Note: the PDK is modified. The flow below ran on ASAP7 with modified .lib files, in which the cells' delays, pin capacitances and power were randomly rescaled. The results are therefore not those of the original ASAP7. The other PDK files (.lef, .gds, wire RC) are unchanged.

**src/rtl/int_ctrl_pkg.sv**
```systemverilog
// -----------------------------------------------------------------------------
// int_ctrl_pkg
// Shared definitions for the interrupt controller:
//   - default PicoBlaze port IDs of the STAT / MASK / VEC registers
//   - FSM state encodings (3-bit)
//   - position of the busy flag inside the VEC register
//   - helper that packs the VEC read word
// -----------------------------------------------------------------------------
package int_ctrl_pkg;

    localparam logic [7:0] DEF_ADDR_STAT = 8'h20;
    localparam logic [7:0] DEF_ADDR_MASK = 8'h21;
    localparam logic [7:0] DEF_ADDR_VEC  = 8'h22;

    localparam logic [2:0] ST_IDLE    = 3'd0;
    localparam logic [2:0] ST_ASSERT  = 3'd1;
    localparam logic [2:0] ST_SERVICE = 3'd2;
    localparam logic [2:0] ST_ACK     = 3'd3;
    localparam logic [2:0] ST_GUARD   = 3'd4;

    localparam int VEC_BUSY_BIT = 7;

    // VEC = {busy, 4'b0, idx[2:0]}
    function automatic logic [7:0] vec_word(input logic busy, input logic [2:0] idx);
        logic [7:0] w;
        w               = {5'b0, idx};
        w[VEC_BUSY_BIT] = busy;
        return w;
    endfunction

endpackage

```
**src/rtl/int_prio_enc.sv**
```systemverilog
// -----------------------------------------------------------------------------
// int_prio_enc
// Lowest-index-wins priority encoder over N_SRC request lines.
// Ports:
//   req   in  N_SRC  request vector
//   valid out 1      at least one request is set
//   idx   out 3      index of the lowest set request (0 when none)
// -----------------------------------------------------------------------------
module int_prio_enc #(
    parameter int N_SRC = 4
) (
    input  logic [N_SRC-1:0] req,
    output logic             valid,
    output logic [2:0]       idx
);

    // Scan from the top down so the last hit, i.e. the lowest index, wins.
    always_comb begin
        valid = 1'b0;
        idx   = 3'd0;
        for (int i = N_SRC - 1; i >= 0; i--) begin
            if (req[i]) begin
                valid = 1'b1;
                idx   = 3'(i);
            end
        end
    end

endmodule

```
**src/rtl/int_ctrl.sv**
```systemverilog
// -----------------------------------------------------------------------------
// int_ctrl
// Shares the single PicoBlaze interrupt line among up to eight level sources.
// Sources are masked, the lowest pending index is latched as the winner and
// the CPU is interrupted. The winner is acknowledged (src_ack pulse) only when
// firmware writes end-of-interrupt to the VEC register.
//
// Ports:
//   clk, rst        clock, asynchronous active-high reset
//   address         PicoBlaze port_id
//   data_in         PicoBlaze out_port
//   data_out        read data, 8'h00 when nothing of this block is read
//   ren, wen        read / write strobes
//   src_int         level requests from the sources
//   src_ack         one-hot, one-cycle acknowledge to the serviced source
//   cpu_int         PicoBlaze interrupt (registered)
//   cpu_int_ack     PicoBlaze interrupt_ack
//   dbg_state       current FSM state (debug visibility)
//
// Bus handshake: a register access happens in every cycle its strobe is
// high while address matches; reads are combinational, writes are sampled on
// the rising clock edge. There is no back-pressure.
// -----------------------------------------------------------------------------
module int_ctrl
    import int_ctrl_pkg::*;
#(
    parameter int         N_SRC     = 4,
    parameter logic [7:0] ADDR_STAT = DEF_ADDR_STAT,
    parameter logic [7:0] ADDR_MASK = DEF_ADDR_MASK,
    parameter logic [7:0] ADDR_VEC  = DEF_ADDR_VEC
) (
    input  logic             clk,
    input  logic             rst,
    input  logic [7:0]       address,
    input  logic [7:0]       data_in,
    output logic [7:0]       data_out,
    input  logic             ren,
    input  logic             wen,
    input  logic [N_SRC-1:0] src_int,
    output logic [N_SRC-1:0] src_ack,
    output logic             cpu_int,
    input  logic             cpu_int_ack,
    output logic [2:0]       dbg_state
);

    // Implemented MASK bits; bits at and above N_SRC stay 0.
    localparam logic [7:0]       MASK_BITS = 8'((1 << N_SRC) - 1);
    localparam logic [N_SRC-1:0] ACK_ONE   = N_SRC'(1);

    logic [2:0]       state_q, state_d;
    logic [2:0]       idx_q, idx_d;
    logic [7:0]       mask_q;
    logic             cpu_int_q, cpu_int_d;
    logic [N_SRC-1:0] src_ack_q, src_ack_d;

    logic [N_SRC-1:0] pend;
    logic             win_valid;
    logic [2:0]       win_idx;
    logic             eoi_wr;
    logic             mask_wr;
    logic             busy;

    assign pend    = src_int & mask_q[N_SRC-1:0];
    assign eoi_wr  = wen && (address == ADDR_VEC);
    assign mask_wr = wen && (address == ADDR_MASK);
    assign busy    = (state_q != ST_IDLE);

    int_prio_enc #(
        .N_SRC (N_SRC)
    ) u_prio (
        .req   (pend),
        .valid (win_valid),
        .idx   (win_idx)
    );

    // ---------------- register bank ----------------
    always_ff @(posedge clk or posedge rst) begin
        if (rst) begin
            mask_q <= 8'h00;
        end else if (mask_wr) begin
            mask_q <= data_in & MASK_BITS;
        end
    end

    always_comb begin
        data_out = 8'h00;
        if (ren) begin
            if (address == ADDR_STAT) begin
                data_out = 8'(src_int);
            end else if (address == ADDR_MASK) begin
                data_out = mask_q;
            end else if (address == ADDR_VEC) begin
                data_out = vec_word(busy, idx_q);
            end
        end
    end

    // ---------------- FSM: state register ----------------
    always_ff @(posedge clk or posedge rst) begin
        if (rst) begin
            state_q   <= ST_IDLE;
            idx_q     <= 3'd0;
            cpu_int_q <= 1'b0;
            src_ack_q <= '0;
        end else begin
            state_q   <= state_d;
            idx_q     <= idx_d;
            cpu_int_q <= cpu_int_d;
            src_ack_q <= src_ack_d;
        end
    end

    // ---------------- FSM: next state ----------------
    // The winner is latched only on the IDLE->ASSERT transition, so later
    // MASK or src_int changes cannot retarget the interrupt in flight.
    always_comb begin
        state_d = state_q;
        idx_d   = idx_q;
        case (state_q)
            ST_IDLE: begin
                if (win_valid) begin
                    idx_d   = win_idx;
                    state_d = ST_ASSERT;
                end
            end
            ST_ASSERT: begin
                if (cpu_int_ack) begin
                    state_d = ST_SERVICE;
                end
            end
            ST_SERVICE: begin
                if (eoi_wr) begin
                    state_d = ST_ACK;
                end
            end
            ST_ACK:   state_d = ST_GUARD;
            ST_GUARD: state_d = ST_IDLE;
            default:  state_d = ST_IDLE;
        endcase
    end

    // ---------------- FSM: outputs ----------------
    // Outputs are decoded from the next state and registered, so they line
    // up exactly with the state they belong to.
    always_comb begin
        cpu_int_d = (state_d == ST_ASSERT);
        src_ack_d = '0;
        if (state_d == ST_ACK) begin
            src_ack_d = ACK_ONE << idx_d;
        end
    end

    assign cpu_int   = cpu_int_q;
    assign src_ack   = src_ack_q;
    assign dbg_state = state_q;

endmodule

```
**config.mk**
```make
export PLATFORM = asap7
export DESIGN_NAME = int_ctrl
export DESIGN_NICKNAME = d
export VERILOG_FILES = /design/src/rtl/int_ctrl_pkg.sv /design/src/rtl/int_prio_enc.sv /design/src/rtl/int_ctrl.sv
export SDC_FILE = /design/constraint.sdc
export NUM_CORES = 1
export LEC_CHECK = 0
export ABC_CLOCK_PERIOD_IN_PS = 170
export BC_NLDM_LIB_FILES = /design/modified/asap7sc7p5t_AO_RVT_FF_nldm_211120.lib /design/modified/asap7sc7p5t_INVBUF_RVT_FF_nldm_220122.lib /design/modified/asap7sc7p5t_OA_RVT_FF_nldm_211120.lib /design/modified/asap7sc7p5t_SIMPLE_RVT_FF_nldm_211120.lib /design/modified/asap7sc7p5t_SEQ_RVT_FF_nldm_220123.lib
export BUFFER_PORTS_ARGS = -buffer_cell BUFx2_ASAP7_75t_R
export CAP_MARGIN = 25
export CORE_UTILIZATION = 49
export CORNER = BC
export DETAILED_ROUTE_END_ITERATION = 12
export PLACE_DENSITY = 0.81
export SLEW_MARGIN = 20
export SYNTH_ARGS = -nofsm -noshare
export SYNTH_HDL_FRONTEND = slang
export SYNTH_SLANG_ARGS = --single-unit
```
**constraint.sdc**
```tcl
# times in ps, capacitances in fF
create_clock -name clk -period 170 [get_ports clk]
set_input_delay 8.5 -clock clk [delete_from_list [all_inputs] [get_ports clk]]
set_output_delay 8.5 -clock clk [all_outputs]
set_load 2 [all_outputs]
```
**asap7_excerpts/config.mk**
```make
# Some lines of asap7/config.mk
# A value set with ?= is a default, which the design's own settings replace.
export DONT_USE_CELLS          = *x1p*_ASAP7* *xp*_ASAP7*
export DONT_USE_CELLS          += SDF* ICG*
export IO_PLACER_H             ?= M4
export IO_PLACER_V             ?= M5
export PLACE_DENSITY ?= 0.60
export MIN_ROUTING_LAYER       ?= M2
export MIN_CLK_ROUTING_LAYER   ?= M4
export MAX_ROUTING_LAYER       ?= M7
```
**asap7_excerpts/tech.lef**
```lef
# Some lines of asap7/lef/asap7_tech_1x_201209.lef
LAYER M2
  TYPE ROUTING ;
  DIRECTION HORIZONTAL ;
  WIDTH 0.018 ;
  PITCH 0.045 0.036 ;
END M2
LAYER M3
  TYPE ROUTING ;
  DIRECTION VERTICAL ;
  PITCH 0.036 ;
  WIDTH 0.018 ;
END M3
LAYER M4
  TYPE ROUTING ;
  DIRECTION HORIZONTAL ;
  PITCH 0.048 ;
  WIDTH 0.024 ;
END M4
LAYER M5
  TYPE ROUTING ;
  DIRECTION VERTICAL ;
  PITCH 0.048 ;
  WIDTH 0.024 ;
END M5
LAYER M6
  TYPE ROUTING ;
  DIRECTION HORIZONTAL ;
  PITCH 0.064 ;
  WIDTH 0.032 ;
END M6
LAYER M7
  TYPE ROUTING ;
  DIRECTION VERTICAL ;
  PITCH 0.064 ;
  WIDTH 0.032 ;
  TYPE ROUTING ;
  DIRECTION VERTICAL ;
END M7
# Some lines of asap7/lef/asap7sc7p5t_28_R_1x_220121a.lef
SITE asap7sc7p5t
  CLASS CORE ;
  SIZE 0.054 BY 0.270 ;
END asap7sc7p5t
```
**asap7_excerpts/setRC.tcl**
```tcl
# Some lines of asap7/setRC.tcl
# Resistance in kohm and capacitance in fF, per um of wire. Final timing uses extracted values instead.
set_layer_rc -layer M2 -resistance 4.62311E-02 -capacitance 1.84542E-01
set_layer_rc -layer M3 -resistance 3.63251E-02 -capacitance 1.53955E-01
set_layer_rc -layer M4 -resistance 2.03083E-02 -capacitance 1.89434E-01
set_layer_rc -layer M5 -resistance 1.93005E-02 -capacitance 1.71593E-01
set_layer_rc -layer M6 -resistance 1.18619E-02 -capacitance 1.76146E-01
set_layer_rc -layer M7 -resistance 1.25311E-02 -capacitance 1.47030E-01
set_wire_rc -signal -resistance 3.23151E-02 -capacitance 1.73323E-01
set_wire_rc -clock -resistance 5.13971E-02 -capacitance 1.44549E-01
```
**asap7_excerpts/modified/cells.lib**
```liberty
/* modified .lib: these are not the original PDK's values */
/* Excerpt of the modified library that the flow read. It holds, for a selection of cell families,
   the type with the most total area after synthesis of the first run. It also covers part of the
   worst setup path after synthesis of the first run. Delay tables are given for some arcs of that
   path, cut to the rows and columns near its slews and loads. Of an arc's conditions, only those
   that set its delay on the path are kept. The other tables are samples, cut to their first index
   points. Units and nominal conditions, the same in each file, are given once. Other cells,
   attributes and tables are omitted. */
/* /design/modified/asap7sc7p5t_AO_RVT_FF_nldm_211120.lib (modified) */
library (asap7sc7p5t_AO_RVT_FF_nldm_211120) {
  delay_model : table_lookup;
  capacitive_load_unit (1,ff);
  leakage_power_unit : "1pW";
  time_unit : "1ps";
  voltage_unit : "1V";
  input_threshold_pct_fall : 50;
  input_threshold_pct_rise : 50;
  nom_voltage : 0.77;
  output_threshold_pct_fall : 50;
  output_threshold_pct_rise : 50;
  slew_lower_threshold_pct_fall : 10;
  slew_lower_threshold_pct_rise : 10;
  slew_upper_threshold_pct_fall : 90;
  slew_upper_threshold_pct_rise : 90;
  lu_table_template (delay_template_7x7_x1) {
    variable_1 : input_net_transition;
    variable_2 : total_output_net_capacitance;
  }
  cell (AO21x2_ASAP7_75t_R) {
    area : 0.10206;
    pin (Y) {
      direction : output;
      function : "(A1 * A2) + (B)";
      timing () {
        related_pin : "B";
        timing_sense : positive_unate;
        timing_type : combinational;
        when : "(!A1 * A2)";
        cell_fall (delay_template_7x7_x1) {
          index_1 ("5, 10");
          index_2 ("2.88, 5.76");
          values ( \
            "19.009, 22.8079", \
            "20.0538, 23.8495" \
          );
        }
      }
    }
    pin (A1) {
      direction : input;
      capacitance : 0.613439;
    }
    pin (A2) {
      direction : input;
      capacitance : 0.629202;
    }
    pin (B) {
      direction : input;
      capacitance : 0.629453;
    }
  }
  cell (AO22x1_ASAP7_75t_R) {
    area : 0.13122;
    leakage_power () {
      value : 101.347;
    }
    pin (Y) {
      direction : output;
      function : "(A1 * A2) + (B1 * B2)";
    }
    pin (A1) {
      direction : input;
      capacitance : 0.41097;
    }
    pin (A2) {
      direction : input;
      capacitance : 0.446582;
    }
    pin (B1) {
      direction : input;
      capacitance : 0.435091;
    }
    pin (B2) {
      direction : input;
      capacitance : 0.461468;
    }
  }
}
/* /design/modified/asap7sc7p5t_INVBUF_RVT_FF_nldm_220122.lib (modified) */
library (asap7sc7p5t_INVBUF_RVT_FF_nldm_211120) {
  lu_table_template (delay_template_7x7_x1) {
    variable_1 : input_net_transition;
    variable_2 : total_output_net_capacitance;
  }
  power_lut_template (power_template_7x7_x1) {
    variable_1 : input_transition_time;
    variable_2 : total_output_net_capacitance;
  }
  cell (BUFx2_ASAP7_75t_R) {
    area : 0.0729;
    leakage_power () {
      value : 76.5412;
    }
    pin (Y) {
      direction : output;
      function : "A";
    }
    pin (A) {
      direction : input;
      capacitance : 0.623205;
    }
  }
  cell (BUFx3_ASAP7_75t_R) {
    area : 0.08748;
    pin (Y) {
      direction : output;
      function : "A";
      timing () {
        related_pin : "A";
        timing_sense : positive_unate;
        timing_type : combinational;
        cell_rise (delay_template_7x7_x1) {
          index_1 ("10, 20, 40");
          index_2 ("5.76, 11.52");
          values ( \
            "12.3651, 16.08", \
            "14.2761, 17.961", \
            "16.8423, 20.5918" \
          );
        }
      }
    }
    pin (A) {
      direction : input;
      capacitance : 0.748994;
    }
  }
  cell (INVx1_ASAP7_75t_R) {
    area : 0.04374;
    leakage_power () {
      value : 22.179;
    }
    pin (Y) {
      direction : output;
      function : "!A";
      timing () {
        related_pin : "A";
        timing_sense : negative_unate;
        timing_type : combinational;
        cell_rise (delay_template_7x7_x1) {
          index_1 ("10, 20");
          index_2 ("1.44, 2.88");
          values ( \
            "6.22841, 8.93762", \
            "8.20377, 11.4128" \
          );
        }
      }
      internal_power () {
        related_pin : "A";
        rise_power (power_template_7x7_x1) {
          index_1 ("5, 10");
          index_2 ("0.72, 1.44, 2.88");
          values ( \
            "0.0967907, 0.0996855, 0.102061", \
            "0.0931928, 0.094935, 0.0966983" \
          );
        }
      }
    }
    pin (A) {
      direction : input;
      capacitance : 0.950365;
    }
  }
}
/* /design/modified/asap7sc7p5t_OA_RVT_FF_nldm_211120.lib (modified) */
library (asap7sc7p5t_OA_RVT_FF_nldm_211120) {
  lu_table_template (delay_template_7x7_x1) {
    variable_1 : input_net_transition;
    variable_2 : total_output_net_capacitance;
  }
  power_lut_template (power_template_7x7_x1) {
    variable_1 : input_transition_time;
    variable_2 : total_output_net_capacitance;
  }
  cell (OA21x2_ASAP7_75t_R) {
    area : 0.10206;
    leakage_power () {
      value : 117.209;
    }
    pin (Y) {
      direction : output;
      function : "(A1 * B) + (A2 * B)";
      timing () {
        related_pin : "A1";
        timing_sense : positive_unate;
        timing_type : combinational;
        cell_rise (delay_template_7x7_x1) {
          index_1 ("5, 10");
          index_2 ("1.44, 2.88");
          values ( \
            "11.3617, 13.2", \
            "12.4233, 14.262" \
          );
        }
      }
      internal_power () {
        related_pin : "B";
        when : "(!A1 * A2)";
        rise_power (power_template_7x7_x1) {
          index_1 ("5, 10, 20");
          index_2 ("1.44, 2.88, 5.76");
          values ( \
            "0.134871, 0.141113, 0.148068", \
            "0.131206, 0.137033, 0.144358", \
            "0.128252, 0.132422, 0.134991" \
          );
        }
      }
    }
    pin (A1) {
      direction : input;
      capacitance : 0.711111;
    }
    pin (A2) {
      direction : input;
      capacitance : 0.745763;
    }
    pin (B) {
      direction : input;
      capacitance : 0.731769;
    }
  }
}
/* /design/modified/asap7sc7p5t_SIMPLE_RVT_FF_nldm_211120.lib (modified) */
library (asap7sc7p5t_SIMPLE_RVT_FF_nldm_250407) {
  lu_table_template (delay_template_7x7) {
    variable_1 : input_net_transition;
    variable_2 : total_output_net_capacitance;
  }
  cell (AND2x2_ASAP7_75t_R) {
    area : 0.08748;
    cell_leakage_power : 77.6811;
    leakage_power () {
      value : 77.6811;
    }
    pin (Y) {
      direction : output;
      function : "(A * B)";
    }
    pin (A) {
      direction : input;
      capacitance : 0.678632;
    }
    pin (B) {
      direction : input;
      capacitance : 0.692413;
    }
  }
  cell (AND3x4_ASAP7_75t_R) {
    area : 0.20412;
    pin (Y) {
      direction : output;
      function : "(A * B * C)";
      timing () {
        related_pin : "C";
        timing_sense : positive_unate;
        timing_type : combinational;
        cell_rise (delay_template_7x7) {
          index_1 ("10, 20");
          index_2 ("2.88, 5.76");
          values ( \
            "21.4413, 24.3656", \
            "22.8444, 25.7655" \
          );
        }
      }
    }
    pin (A) {
      direction : input;
      capacitance : 1.30231;
    }
    pin (B) {
      direction : input;
      capacitance : 1.24885;
    }
    pin (C) {
      direction : input;
      capacitance : 1.29143;
    }
  }
  cell (NAND2x1_ASAP7_75t_R) {
    area : 0.08748;
    cell_leakage_power : 46.7346;
    leakage_power () {
      value : 46.7346;
    }
    pin (Y) {
      direction : output;
      function : "(!A) + (!B)";
      timing () {
        related_pin : "A";
        timing_sense : negative_unate;
        timing_type : combinational;
        cell_rise (delay_template_7x7) {
          index_1 ("5, 10");
          index_2 ("0.72, 1.44");
          values ( \
            "8.68553, 10.9281", \
            "10.5213, 12.7772" \
          );
        }
      }
    }
    pin (A) {
      direction : input;
      capacitance : 1.01424;
    }
    pin (B) {
      direction : input;
      capacitance : 1.01572;
    }
  }
  cell (NOR2x1_ASAP7_75t_R) {
    area : 0.08748;
    cell_leakage_power : 38.992;
    leakage_power () {
      value : 38.992;
    }
    pin (Y) {
      direction : output;
      function : "(!A * !B)";
      timing () {
        related_pin : "A";
        timing_sense : negative_unate;
        timing_type : combinational;
        cell_rise (delay_template_7x7) {
          index_1 ("5, 10");
          index_2 ("0.72, 1.44");
          values ( \
            "5.69748, 7.28375", \
            "6.72087, 8.35777" \
          );
        }
      }
    }
    pin (A) {
      direction : input;
      capacitance : 1.22017;
    }
    pin (B) {
      direction : input;
      capacitance : 1.23669;
    }
  }
  cell (OR3x1_ASAP7_75t_R) {
    area : 0.08748;
    cell_leakage_power : 50.9647;
    leakage_power () {
      value : 50.9647;
    }
    pin (Y) {
      direction : output;
      function : "(A) + (B) + (C)";
      timing () {
        related_pin : "A";
        timing_sense : positive_unate;
        timing_type : combinational;
        cell_rise (delay_template_7x7) {
          index_1 ("5, 10");
          index_2 ("0.72, 1.44, 2.88");
          values ( \
            "11.1838, 13.514, 17.8817", \
            "12.7593, 15.0924, 19.4685" \
          );
        }
      }
    }
    pin (A) {
      direction : input;
      capacitance : 0.653695;
    }
    pin (B) {
      direction : input;
      capacitance : 0.613187;
    }
    pin (C) {
      direction : input;
      capacitance : 0.646268;
    }
  }
  cell (TIEHIx1_ASAP7_75t_R) {
    area : 0.04374;
    cell_leakage_power : 0.821604;
    leakage_power () {
      value : 0.821604;
    }
    pin (H) {
      direction : output;
      function : "1";
    }
  }
}
/* /design/modified/asap7sc7p5t_SEQ_RVT_FF_nldm_220123.lib (modified) */
library (asap7sc7p5t_SEQ_RVT_FF_nldm_220123) {
  lu_table_template (delay_template_7x7) {
    variable_1 : input_net_transition;
    variable_2 : total_output_net_capacitance;
  }
  power_lut_template (passive_power_template_7x1) {
    variable_1 : input_transition_time;
  }
  cell (DFFASRHQNx1_ASAP7_75t_R) {
    area : 0.37908;
    leakage_power () {
      value : 196.391;
    }
    pin (QN) {
      direction : output;
      function : "IQN";
      timing () {
        related_pin : "CLK";
        timing_sense : non_unate;
        timing_type : rising_edge;
        cell_rise (delay_template_7x7) {
          index_1 ("5, 10, 20");
          index_2 ("0.72, 1.44");
          values ( \
            "35.0967, 38.452", \
            "36.5361, 39.9009", \
            "39.1085, 42.4737" \
          );
        }
      }
    }
    pin (CLK) {
      direction : input;
      capacitance : 0.503152;
      internal_power () {
        when : "(!D * !RESETN * !SETN * !QN)";
        rise_power (passive_power_template_7x1) {
          index_1 ("5, 10, 20");
          values ( \
            "0.22746, 0.224169, 0.220981" \
          );
        }
      }
    }
    pin (D) {
      direction : input;
      capacitance : 0.623429;
    }
    pin (RESETN) {
      direction : input;
      capacitance : 0.802909;
    }
    pin (SETN) {
      direction : input;
      capacitance : 1.16446;
    }
    ff (IQN,IQNN) {
      clear : "!SETN";
      clocked_on : "CLK";
      next_state : "!D";
      preset : "!RESETN";
    }
  }
}
```
Results with the modified .lib:
**Cells and area after synthesis of the first run, for the excerpt's cell types**

Cells by type:

| library cell | count | area of all instances (µm²) |
|---|---|---|
| DFFASRHQNx1 | 15 | 5.686 |
| INVx1 | 23 | 1.006 |
| OA21x2 | 9 | 0.919 |
| NAND2x1 | 10 | 0.875 |
| NOR2x1 | 6 | 0.525 |
| AO22x1 | 3 | 0.394 |
| AND2x2 | 4 | 0.350 |
| BUFx2 | 4 | 0.292 |
| OR3x1 | 3 | 0.262 |
| AND3x4 | 1 | 0.204 |
| AO21x2 | 1 | 0.102 |
| BUFx3 | 1 | 0.087 |
| TIEHIx1 | 1 | 0.044 |
| other types (16) | 23 | 2.814 |
| total | 104 | 13.559 |

**Cell delays on the worst setup path before layout of the first run**

OpenSTA, ideal clock, no wires.

- Path kind: reg-to-reg
- Clock arrival at the launching flip-flop: 0.0 ps

Arc by arc:

| library cell | timing arc | edges | input transition (ps) | fanout | load (fF) | cell delay (ps) |
|---|---|---|---|---|---|---|
| DFFASRHQNx1 | CLK->QN | rise->rise | 0.0 | 1 | 0.75 | 33.8 |
| BUFx3 | A->Y | rise->rise | 13.0 | 8 | 7.07 | 13.8 |
| AND3x4 | C->Y | rise->rise | 12.1 | 5 | 4.77 | 23.7 |
| AOI21x1 | A1->Y | rise->fall | 13.5 | 1 | 0.63 | 7.5 |
| AO21x2 | B->Y | fall->fall | 8.7 | 3 | 3.24 | 20.2 |
| INVx1 | A->Y | fall->rise | 11.5 | 3 | 2.87 | 9.3 |
| AND3x2 | B->Y | rise->rise | 13.8 | 1 | 0.62 | 20.4 |

- Arrival time: 128.6 ps
- Required time: 155.9 ps
- Path slack: 27.4 ps

Results with the modified .lib:
==> reports/metrics.csv, run 1 <==
metric;value;unit
wl_per_cell;1.33;um
rows;19;
nFillCells;164;
internal_power;252;uW
drt-total-wl;266;um
io_buffers;33;
syn_inst;104;
die-area;52.7;sq um
hpwl;220;um
num_vias;1041;
ys.warnings.count;1;
crit_chain;AND3x4, AOI21x1, AO21x2, INVx1, AND3x2;
drt-initial-drc-count;9;
slowest_stage;DFFASRHQNx1;
cts_buffers;3;
clock_path_buffers;2;
synth.avg_cell_area;0.130;sq um
layout.nets;188;
final_area;18.6;sq um
cp-end-kind;flop;
path_class;flop to flop;
setup_tns;0;ps
grt-ovfl-total;0;
regArea;5.69;sq um
cap_violations;0;
htree_levels;1;
rsz0062_at_grt;no;
critPathMaxFanout;5;
synth-seq-cells;15;
cts.sinks;15;
boundaryPins;41;
diodes;0;
status;complete, no violations;
drtPass1Iterations;2;
yosysSeqAreaShare;0.419;
multi_input_area;6.40;sq um
grt_util_all_layers;0.0660;
vdd_drop_max;11200;uV
leakage;0.00806;uW
die_w;7.26;um
fin_crit_sh;0.876;
seqPwrFrac;0.266;
core;26.6;sq um
grt_pass1_wl;436;um
fin_crit;149;ps
drive_gt1_frac;0.426;
drc;0;
grt_pass1_vias;1055;
clock_skew;1.88;ps
gp_congestion;0.472;
ys_types;29;
clock_latency;22;ps
required;179;ps
p_clk_frac;0.249;
final_max_slew_viol_count;0;
syn2layout_area_growth;37.1;%
placed_cell_area;17.5;sq um
hold_viol_final;0;
grt_max_degree;16;
path_clk_slew;15;ps
powerDensity;24200;mW/mm^2
cts_root_buf;BUFx2;
worstMarginPinSlew;68.3;ps
routed_via_density;5.21;
worstHoldPathType;primary input to flop;
fmax;6720;MHz
switchingPower;197;uW
syn_area;13.6;sq um
maxSlewHeadroom;0.786;
comb_power_share;0.485;
setup_viol;0;
start_util;0.510;
swShare;0.439;
antenna_left;0;
slowest_delay;48;ps
worst_ep_arrival_time;158;ps
tritoncts;built;
dieHeight;7.26;um
worst_setup_path_start_kind;flop;
==> sequential cells by signal, summed over array words and instances (netlist names) <==
| register | cells |
|---|---|
| mask_q | 4 |
| src_ack | 4 |
| dbg_state | 3 |
| idx_q | 3 |
| cpu_int | 1 |
==> final cells by class <==
type,instances,area share
sequential,15,0.306
clock buffer,4,0.0243
timing repair buffer,43,0.169
inverter,23,0.0541
tie,18,0.0424
multi-input combinational,59,0.344
tap,38,0.0596
==> metrics by stage <==
step | cells | utilization | hold WS, ps | total power (uW) | worst slack (ps)
final | 200 | 0.699 | 1.05 | 449 | 21.1
after global routing | 200 | 0.699 | 0.838 | 467 | 17.7
after CTS | 197 | 0.691 | 0.169 | 452 | 20.9
after detailed placement | 187 | 0.657 | 17.7 | 335 | 23.4
after global placement | 187 | 0.657 | 17.7 | 331 | 25.4
after floorplan | 120 | - | 8.22 | 288 | 27.4
==> what timing repair did <==
item / CTS / global route
endpoints found under the hold margin: 20 / 3
hold buffers: 6 / 3
setup buffers: 0 / 0
endpoints found under the setup margin: 0 / 0
gates resized for setup: 0 / 0
==> synthesized netlist by cell type (all sizes together) <==
cell       number  area [sq um]
NOR2            6         0.525
OAI21           1         0.117
AOI22           1         0.146
AO22            3         0.394
AND2            5         0.496
AO21            4         0.365
OA22            1         0.146
DFFASRHQN      15          5.69
NOR3            2         0.321
NAND3           1         0.160
OA21            9         0.919
AND4            2         0.219
TIEHI           1        0.0437
INV            23          1.01
AND3            6         0.671
OAI22           1         0.146
NAND2          10         0.875
AOI21           2         0.233
AND5            1         0.292
OR3             3         0.262
BUF             5         0.379
TIELO           1        0.0437
OA211           1         0.117
==> metal layers <==
| layer | part of all wire | routed length, um | vias up | track usage |
|---|---|---|---|---|
| M1 | - | - | 428 | - |
| M2 | 0.30 | 80 | 531 | 0.114 |
| M3 | 0.54 | 143 | 61 | 0.145 |
| M4 | 0.094 | 25 | 21 | 0.0333 |
| M5 | 0.060 | 16 | 0 | 0.0291 |
| M6 | 0 | 0 | 0 | 0 |
| M7 | 0 | 0 | - | 0 |
==> layout by cell type, fill, tap and decap left out, types with 2 or more instances in the layout <==
cell type	count
NOR3x1	2
INVx1	23
DFFASRHQNx1	15
AO21x1	3
BUFx2	45
AOI21x1	2
TIELOx1	3
NAND2x1	10
AO22x1	3
AND3x1	3
OA21x2	9
TIEHIx1	15
OR3x1	3
AND3x2	2
NOR2x1	6
AND2x2	4
==> worst max-delay path, delay by kind of cell (launching register included) <==
kind	cells	cell delay (ps)
and+or+nand+nor	2	48
AOI/OAI and AO/OA	2	28
buffers and inverters	1	10
DFF	1	48
==> power by group through the flow <==
stage	logic, uW	clock network (uW)	registers (uW)
5_1_grt	229	117	121
3_3_place_gp	211	0	120
6_report	218	112	119
3_5_place_dp	213	0	122
4_1_cts	217	114	120
2_1_floorplan	171	0	117
==> final timing paths <==
check                              from    endpoint  slack (ps)  depth (start not counted)
min                          src_int[1]    idx_q[0]           1                          3
min reg2reg                    idx_q[0]    idx_q[0]          41                          1
min in group asynchronous           rst   mask_q[3]           3                          3
max in group asynchronous           rst    idx_q[1]         153                          3
max reg2reg                dbg_state[1]  src_ack[3]          21                          5
max                        dbg_state[1]  src_ack[3]          21                          5
==> kinds of logic after synthesis <==
family | after synthesis | synth area share
AOI/OAI and AO/OA | 23 | 0.190
buffers and inverters | 28 | 0.102
DFF | 15 | 0.419
and+or+nand+nor | 36 | 0.282
other | 2 | 0.00645
Note: power is estimated with default switching activity, not from simulation.
==> inputs of run 2 (changes only) <==
Settings changed: CELL_PAD_IN_SITES_DETAIL_PLACEMENT from default to 0, CELL_PAD_IN_SITES_GLOBAL_PLACEMENT from default to 1, CORE_UTILIZATION 49 to 37.
Results with the modified .lib:
==> run 2 against run 1 <==
Sequential share of layout area down 0.40 points. Clock power about the same. Sequential cell count unchanged. Wire length down 1.9%. Register-to-register slack about the same. Die area up 23%.
==> reports/metrics.csv, run 2 (synthesis gave the netlist of run 1 again) <==
metric;value;unit;change
wl_m2;97;um;was 80 um
fin_crit;148;ps;was 149 ps
hpwl;222;um;was 220 um
grt_max_degree;16;;unchanged
crit_chain;INVx1, AO22x1, OA21x2, OAI22x1, AND3x2;;was AND3x4, AOI21x1, AO21x2, INVx1, AND3x2
clock_latency;22;ps;about the same
postCtsSetupBuffers;0;;unchanged
worst_ep_arrival_time;159;ps;was 158 ps
num_vias;1053;;was 1041
grt_pass1_vias;1082;;was 1055
leakage;0.00809;uW;was 0.00806 uW
routed_via_density;5.09;;was 5.21
path_buf_inv;1;;unchanged
cap_violations;0;;unchanged
layout.nets;189;;was 188
worstHoldPathType;primary input to flop;;unchanged
drc;0;;unchanged
grt_util_all_layers;0.0525;;was 0.0660
boundaryPins;41;;unchanged
cts_root_buf;BUFx2;;unchanged
final_max_slew_viol_count;0;;unchanged
grt_pass1_wl;445;um;was 436 um
cts_buffers;3;;unchanged
powerDensity;23800;mW/mm^2;was 24200 mW/mm^2
tritoncts;built;;unchanged
drt-total-wl;261;um;was 266 um
maxSlewHeadroom;0.786;;about the same
clock_path_buffers;2;;unchanged
gp_congestion;0.493;;was 0.472
final_util;0.529;;was 0.699
vdd_drop_max;5390;uV;was 11200 uV
io_buffers;33;;unchanged
placed_cells;193;;was 187
holdBufCountCts;6;;unchanged
setup_viol;0;;unchanged
syn2layout_area_growth;38.9;%;was 37.1%
slowest_stage;DFFASRHQNx1;;unchanged
core;35.6;sq um;was 26.6 sq um
cp-end-kind;flop;;unchanged
drtPass1Iterations;2;;unchanged
drive_gt1_frac;0.429;;was 0.426
fin_cells;207;;was 200
rows;22;;was 19
critPathMaxFanout;5;;unchanged
diodes;0;;unchanged
cts.sinks;15;;unchanged
htree_levels;1;;unchanged
setup_tns;0;ps;unchanged
rsz0062_at_grt;no;;unchanged
start_util;0.381;;was 0.510
die_w;8.05;um;was 7.26 um
critPathTopFamily;compound AO/OA/AOI/OAI gates;;was flip-flops
fin_crit_sh;0.868;;was 0.876
topRoutingLayerUsed;M5;;unchanged
total_power;448;uW;was 449 uW
status;complete, no violations;;unchanged
grt-ovfl-total;0;;unchanged
worstMarginPinSlew;68.4;ps;was 68.3 ps
m4WireLength;21;um;was 25 um
clock_skew;2.08;ps;was 1.88 ps
slowest_delay;49;ps;was 48 ps
antenna_left;0;;unchanged
route.m3.wl;125;um;was 143 um
wl_per_cell;1.26;um;was 1.33 um
hold_viol_final;0;;unchanged
fmax;6780;MHz;was 6720 MHz
worst_setup_path_start_kind;flop;;unchanged
layout_commonest_cell;BUFx2;;unchanged
path_clk_slew;15;ps;about the same
required;181;ps;was 179 ps
layout_common_cells;BUFx2 (46), INVx1 (23), DFFASRHQNx1 (15), TIEHIx1 (15), NAND2x1 (10);;was BUFx2 (45), INVx1 (23), DFFASRHQNx1 (15), TIEHIx1 (15), NAND2x1 (10)
dieHeight;8.05;um;was 7.26 um
path_class;flop to flop;;unchanged
ctsResizeCount;0;;unchanged
drt-initial-drc-count;12;;was 9
die-area;64.9;sq um;was 52.7 sq um
==> run 2: cell count changes in the layout (fill, tap and decap cells not counted), sizes merged <==
| cell | before | now |
|---|---|---|
| BUF | 47 | 48 |
==> run 2: worst register-to-register path, stage by stage, from the launching register on <==
cell,delay (ps)
DFFASRHQNx1,49
INVx1,9
AO22x1,20
OA21x2,16
OAI22x1,17
AND3x2,25
==> run 2: cell type report <==
cell class	count	area (sq um)
clock buffer	4	0.452
fill	199	16.8
inverter	23	1.01
multi-input combinational	59	6.40
sequential	15	5.69
tap	44	1.28
tie	18	0.787
timing repair buffer	44	3.22
==> run 2: path summary, 6_finish.rpt <==
check                           start      endpoint  slack, ps  depth (start not counted)
min                        src_int[1]      idx_q[0]        0.5                          3
max reg2reg                 mask_q[0]    src_ack[3]         22                          5
max in group asynchronous         rst  dbg_state[1]        153                          3
min in group asynchronous         rst     mask_q[1]          3                          3
min reg2reg                  idx_q[0]      idx_q[0]         41                          1
max                         mask_q[0]    src_ack[3]         22                          5
==> run 2: power breakdown <==
part | total [uW] | switching (uW) | internal, uW | leakage [uW]
clock network | 112 | 45.4 | 66.7 | 0.000316
registers | 119 | 21.3 | 97.7 | 0.00174
logic | 217 | 129 | 88.0 | 0.00604
==> run 2: per-stage QoR <==
step                worst slack (ps)  hold WS, ps  area, sq um
floorplan                       27.4         8.22         14.3
global placement                24.8         17.7         17.7
detailed placement              23.4         17.8         17.7
CTS                             21.8        0.141         18.5
global route                    17.6         1.07         18.8
finish                          22.4        0.470         18.8
==> run 2: per-layer routing <==
layer  track usage  vias to the layer above
M1               -                      430
M7               0                        -
M2           0.104                      547
M6               0                        0
M3           0.104                       57
M4          0.0195                       19
M5          0.0297                        0
==> inputs of run 3 (changes only) <==
Settings changed: BUFFER_PORTS_ARGS -buffer_cell BUFx2_ASAP7_75t_R to -buffer_cell BUFx4_ASAP7_75t_R.
Results with the modified .lib:
==> run 3 against run 2 <==
Clock power about the same. Final cell count decreased by 1.9%. Largest power group unchanged. Global-route usage about the same. Via count increased by 1.2%.
==> reports/metrics.csv, run 3 (synthesis gave the netlist of run 1 again) <==
metric;value;unit;change
gp_congestion;0.486;;was 0.493
placed_cell_area;18.6;sq um;was 17.7 sq um
tritoncts;built;;unchanged
ff2ff_path_depth;5;;unchanged
grt_use_m3;0.104;;about the same
dieHeight;8.05;um;unchanged
setup_viol;0;;unchanged
cap_violations;0;;unchanged
drc;0;;unchanged
placed_cells;193;;unchanged
grt_max_degree;16;;unchanged
r2r_start;mask_q[3];;was mask_q[0]
required;162;ps;was 181 ps
drtPass1Iterations;2;;unchanged
fin_crit_sh;0.881;;was 0.868
grt_util_all_layers;0.0524;;was 0.0525
start_util;0.381;;unchanged
fmax;6680;MHz;was 6780 MHz
status;complete, no violations;;unchanged
worstMarginPinSlew;68.7;ps;was 68.4 ps
die_w;8.05;um;unchanged
m4_usage;0.0239;;was 0.0195
r2r_slack;21;ps;was 22 ps
clock_path_buffers;2;;unchanged
diodes;0;;unchanged
worst_ep_arrival_time;141;ps;was 159 ps
rows;22;;unchanged
wl_per_cell;1.25;um;was 1.26 um
crit_path_end;data_out[7];;was src_ack[3]
final_util;0.548;;was 0.529
syn2layout_area_growth;43.9;%;was 38.9%
worstHoldPathType;primary input to flop;;unchanged
m2_usage;0.101;;was 0.104
critPathMaxFanout;5;;unchanged
worst_hold_startpoint;src_int[1];;unchanged
cts_root_buf;BUFx2;;unchanged
drt-total-wl;253;um;was 261 um
grt_pass1_wl;445;um;unchanged
critPathTopFamily;simple AND/OR/NAND/NOR gates;;was compound AO/OA/AOI/OAI gates
maxSlewHeadroom;0.785;;was 0.786
hold_viol_final;0;;unchanged
layout_common_cells;BUFx4 (33), INVx1 (23), DFFASRHQNx1 (15), TIEHIx1 (15), NAND2x1 (10);;was BUFx2 (46), INVx1 (23), DFFASRHQNx1 (15), TIEHIx1 (15), NAND2x1 (10)
num_vias;1066;;was 1053
rsz0062_at_grt;no;;unchanged
startpoint;dbg_state[1];;was mask_q[0]
cp.depth;4;;was 5
path_clk_slew;15;ps;about the same
cp-end-kind;output port;;was flop
slowest_stage;DFFASRHQNx1;;unchanged
m4WireLength;24;um;was 21 um
path_buf_inv;2;;was 1
vdd_drop_max;5710;uV;was 5390 uV
worst_setup_path_start_kind;flop;;unchanged
grt-ovfl-total;0;;unchanged
grt_pass1_vias;1070;;was 1082
layout.nets;185;;was 189
clock_latency;22;ps;about the same
io_buffers;33;;unchanged
die-area;64.9;sq um;unchanged
route.m3.wl;122;um;was 125 um
clock_skew;1.96;ps;was 2.08 ps
final_max_slew_viol_count;0;;unchanged
final_area;19.5;sq um;was 18.8 sq um
fin_cells;203;;was 207
wl_m2;87;um;was 97 um
powerDensity;23800;mW/mm^2;about the same
drt-initial-drc-count;18;;was 12
busiest_layer;M3;;unchanged
hpwl;214;um;was 222 um
path_class;flop to output port;;was flop to flop
slowest_delay;48;ps;was 49 ps
core;35.6;sq um;unchanged
cts_buffers;3;;unchanged
antenna_left;0;;unchanged
setup_tns;0;ps;unchanged
crit_chain;AND3x4, OR3x1, INVx1, BUFx4;;was INVx1, AO22x1, OA21x2, OAI22x1, AND3x2
drive_gt1_frac;0.415;;was 0.429
reg2reg_to;src_ack[1];;was src_ack[3]
cts.sinks;15;;unchanged
routed_via_density;5.25;;was 5.09
fin_crit;150;ps;was 148 ps
leakage;0.00893;uW;was 0.00809 uW
layout_commonest_cell;BUFx4;;was BUFx2
boundaryPins;41;;unchanged
htree_levels;1;;unchanged
total_power;464;uW;was 448 uW
[run 3: cell types whose count changed in the layout (fill, tap and decap cells not counted), sizes merged]
cell,delta
BUF,-4
[run 3: how the worst min path moves through the flow]
| stage | depth (start not counted) | end |
|---|---|---|
| after detailed placement | 2 | mask_q[1] |
| final | 3 | idx_q[0] |
| after floorplan | 1 | cpu_int |
| after CTS | 3 | idx_q[0] |
| after global placement | 2 | mask_q[1] |
| after global routing | 3 | mask_q[1] |
[run 3: power by group]
part / internal (uW) / switching (uW)
Clock: 66.7 / 45.5
Combinational: 104 / 129
Sequential: 97.7 / 21.5
[run 3: metrics by stage]
stage | setup WS (ps) | hold WS (ps)
2_1_floorplan | 27.4 | 8.22
3_3_place_gp | 24.8 | 21.4
3_5_place_dp | 23.9 | 21.4
4_1_cts | 20.3 | 3.02
5_1_grt | 15.3 | 2.53
6_report | 20.2 | 3.34
[run 3: routing by layer]
layer  vias up  share of wire
M7           -              0
M6           0              0
M5           0          0.071
M4          22          0.095
M3          68           0.48
M2         554           0.34
M1         422              -
[run 3: layout make-up]
type,instances,area [sq um]
fillers,218,16.1
multi-input cells,59,6.40
flip-flops and latches,15,5.69
repair buffers,40,3.89
well taps,44,1.28
inverters,23,1.01
tie cells,18,0.787
clock buffers,4,0.452
[run 3: worst reg2reg max path, delay by kind of cell, from the launching register on]
family / cells / stage delay, ps
AO/OA/AOI/OAI: 3 / 55
flip-flops: 1 / 47
AND/OR/NAND/NOR: 1 / 26
buffers and inverters: 1 / 8
[run 3: what timing repair did]
action	in CTS	in global routing
endpoints found under the hold margin	8	0
hold buffers	6	0
resized for setup	0	0
setup buffers	0	0
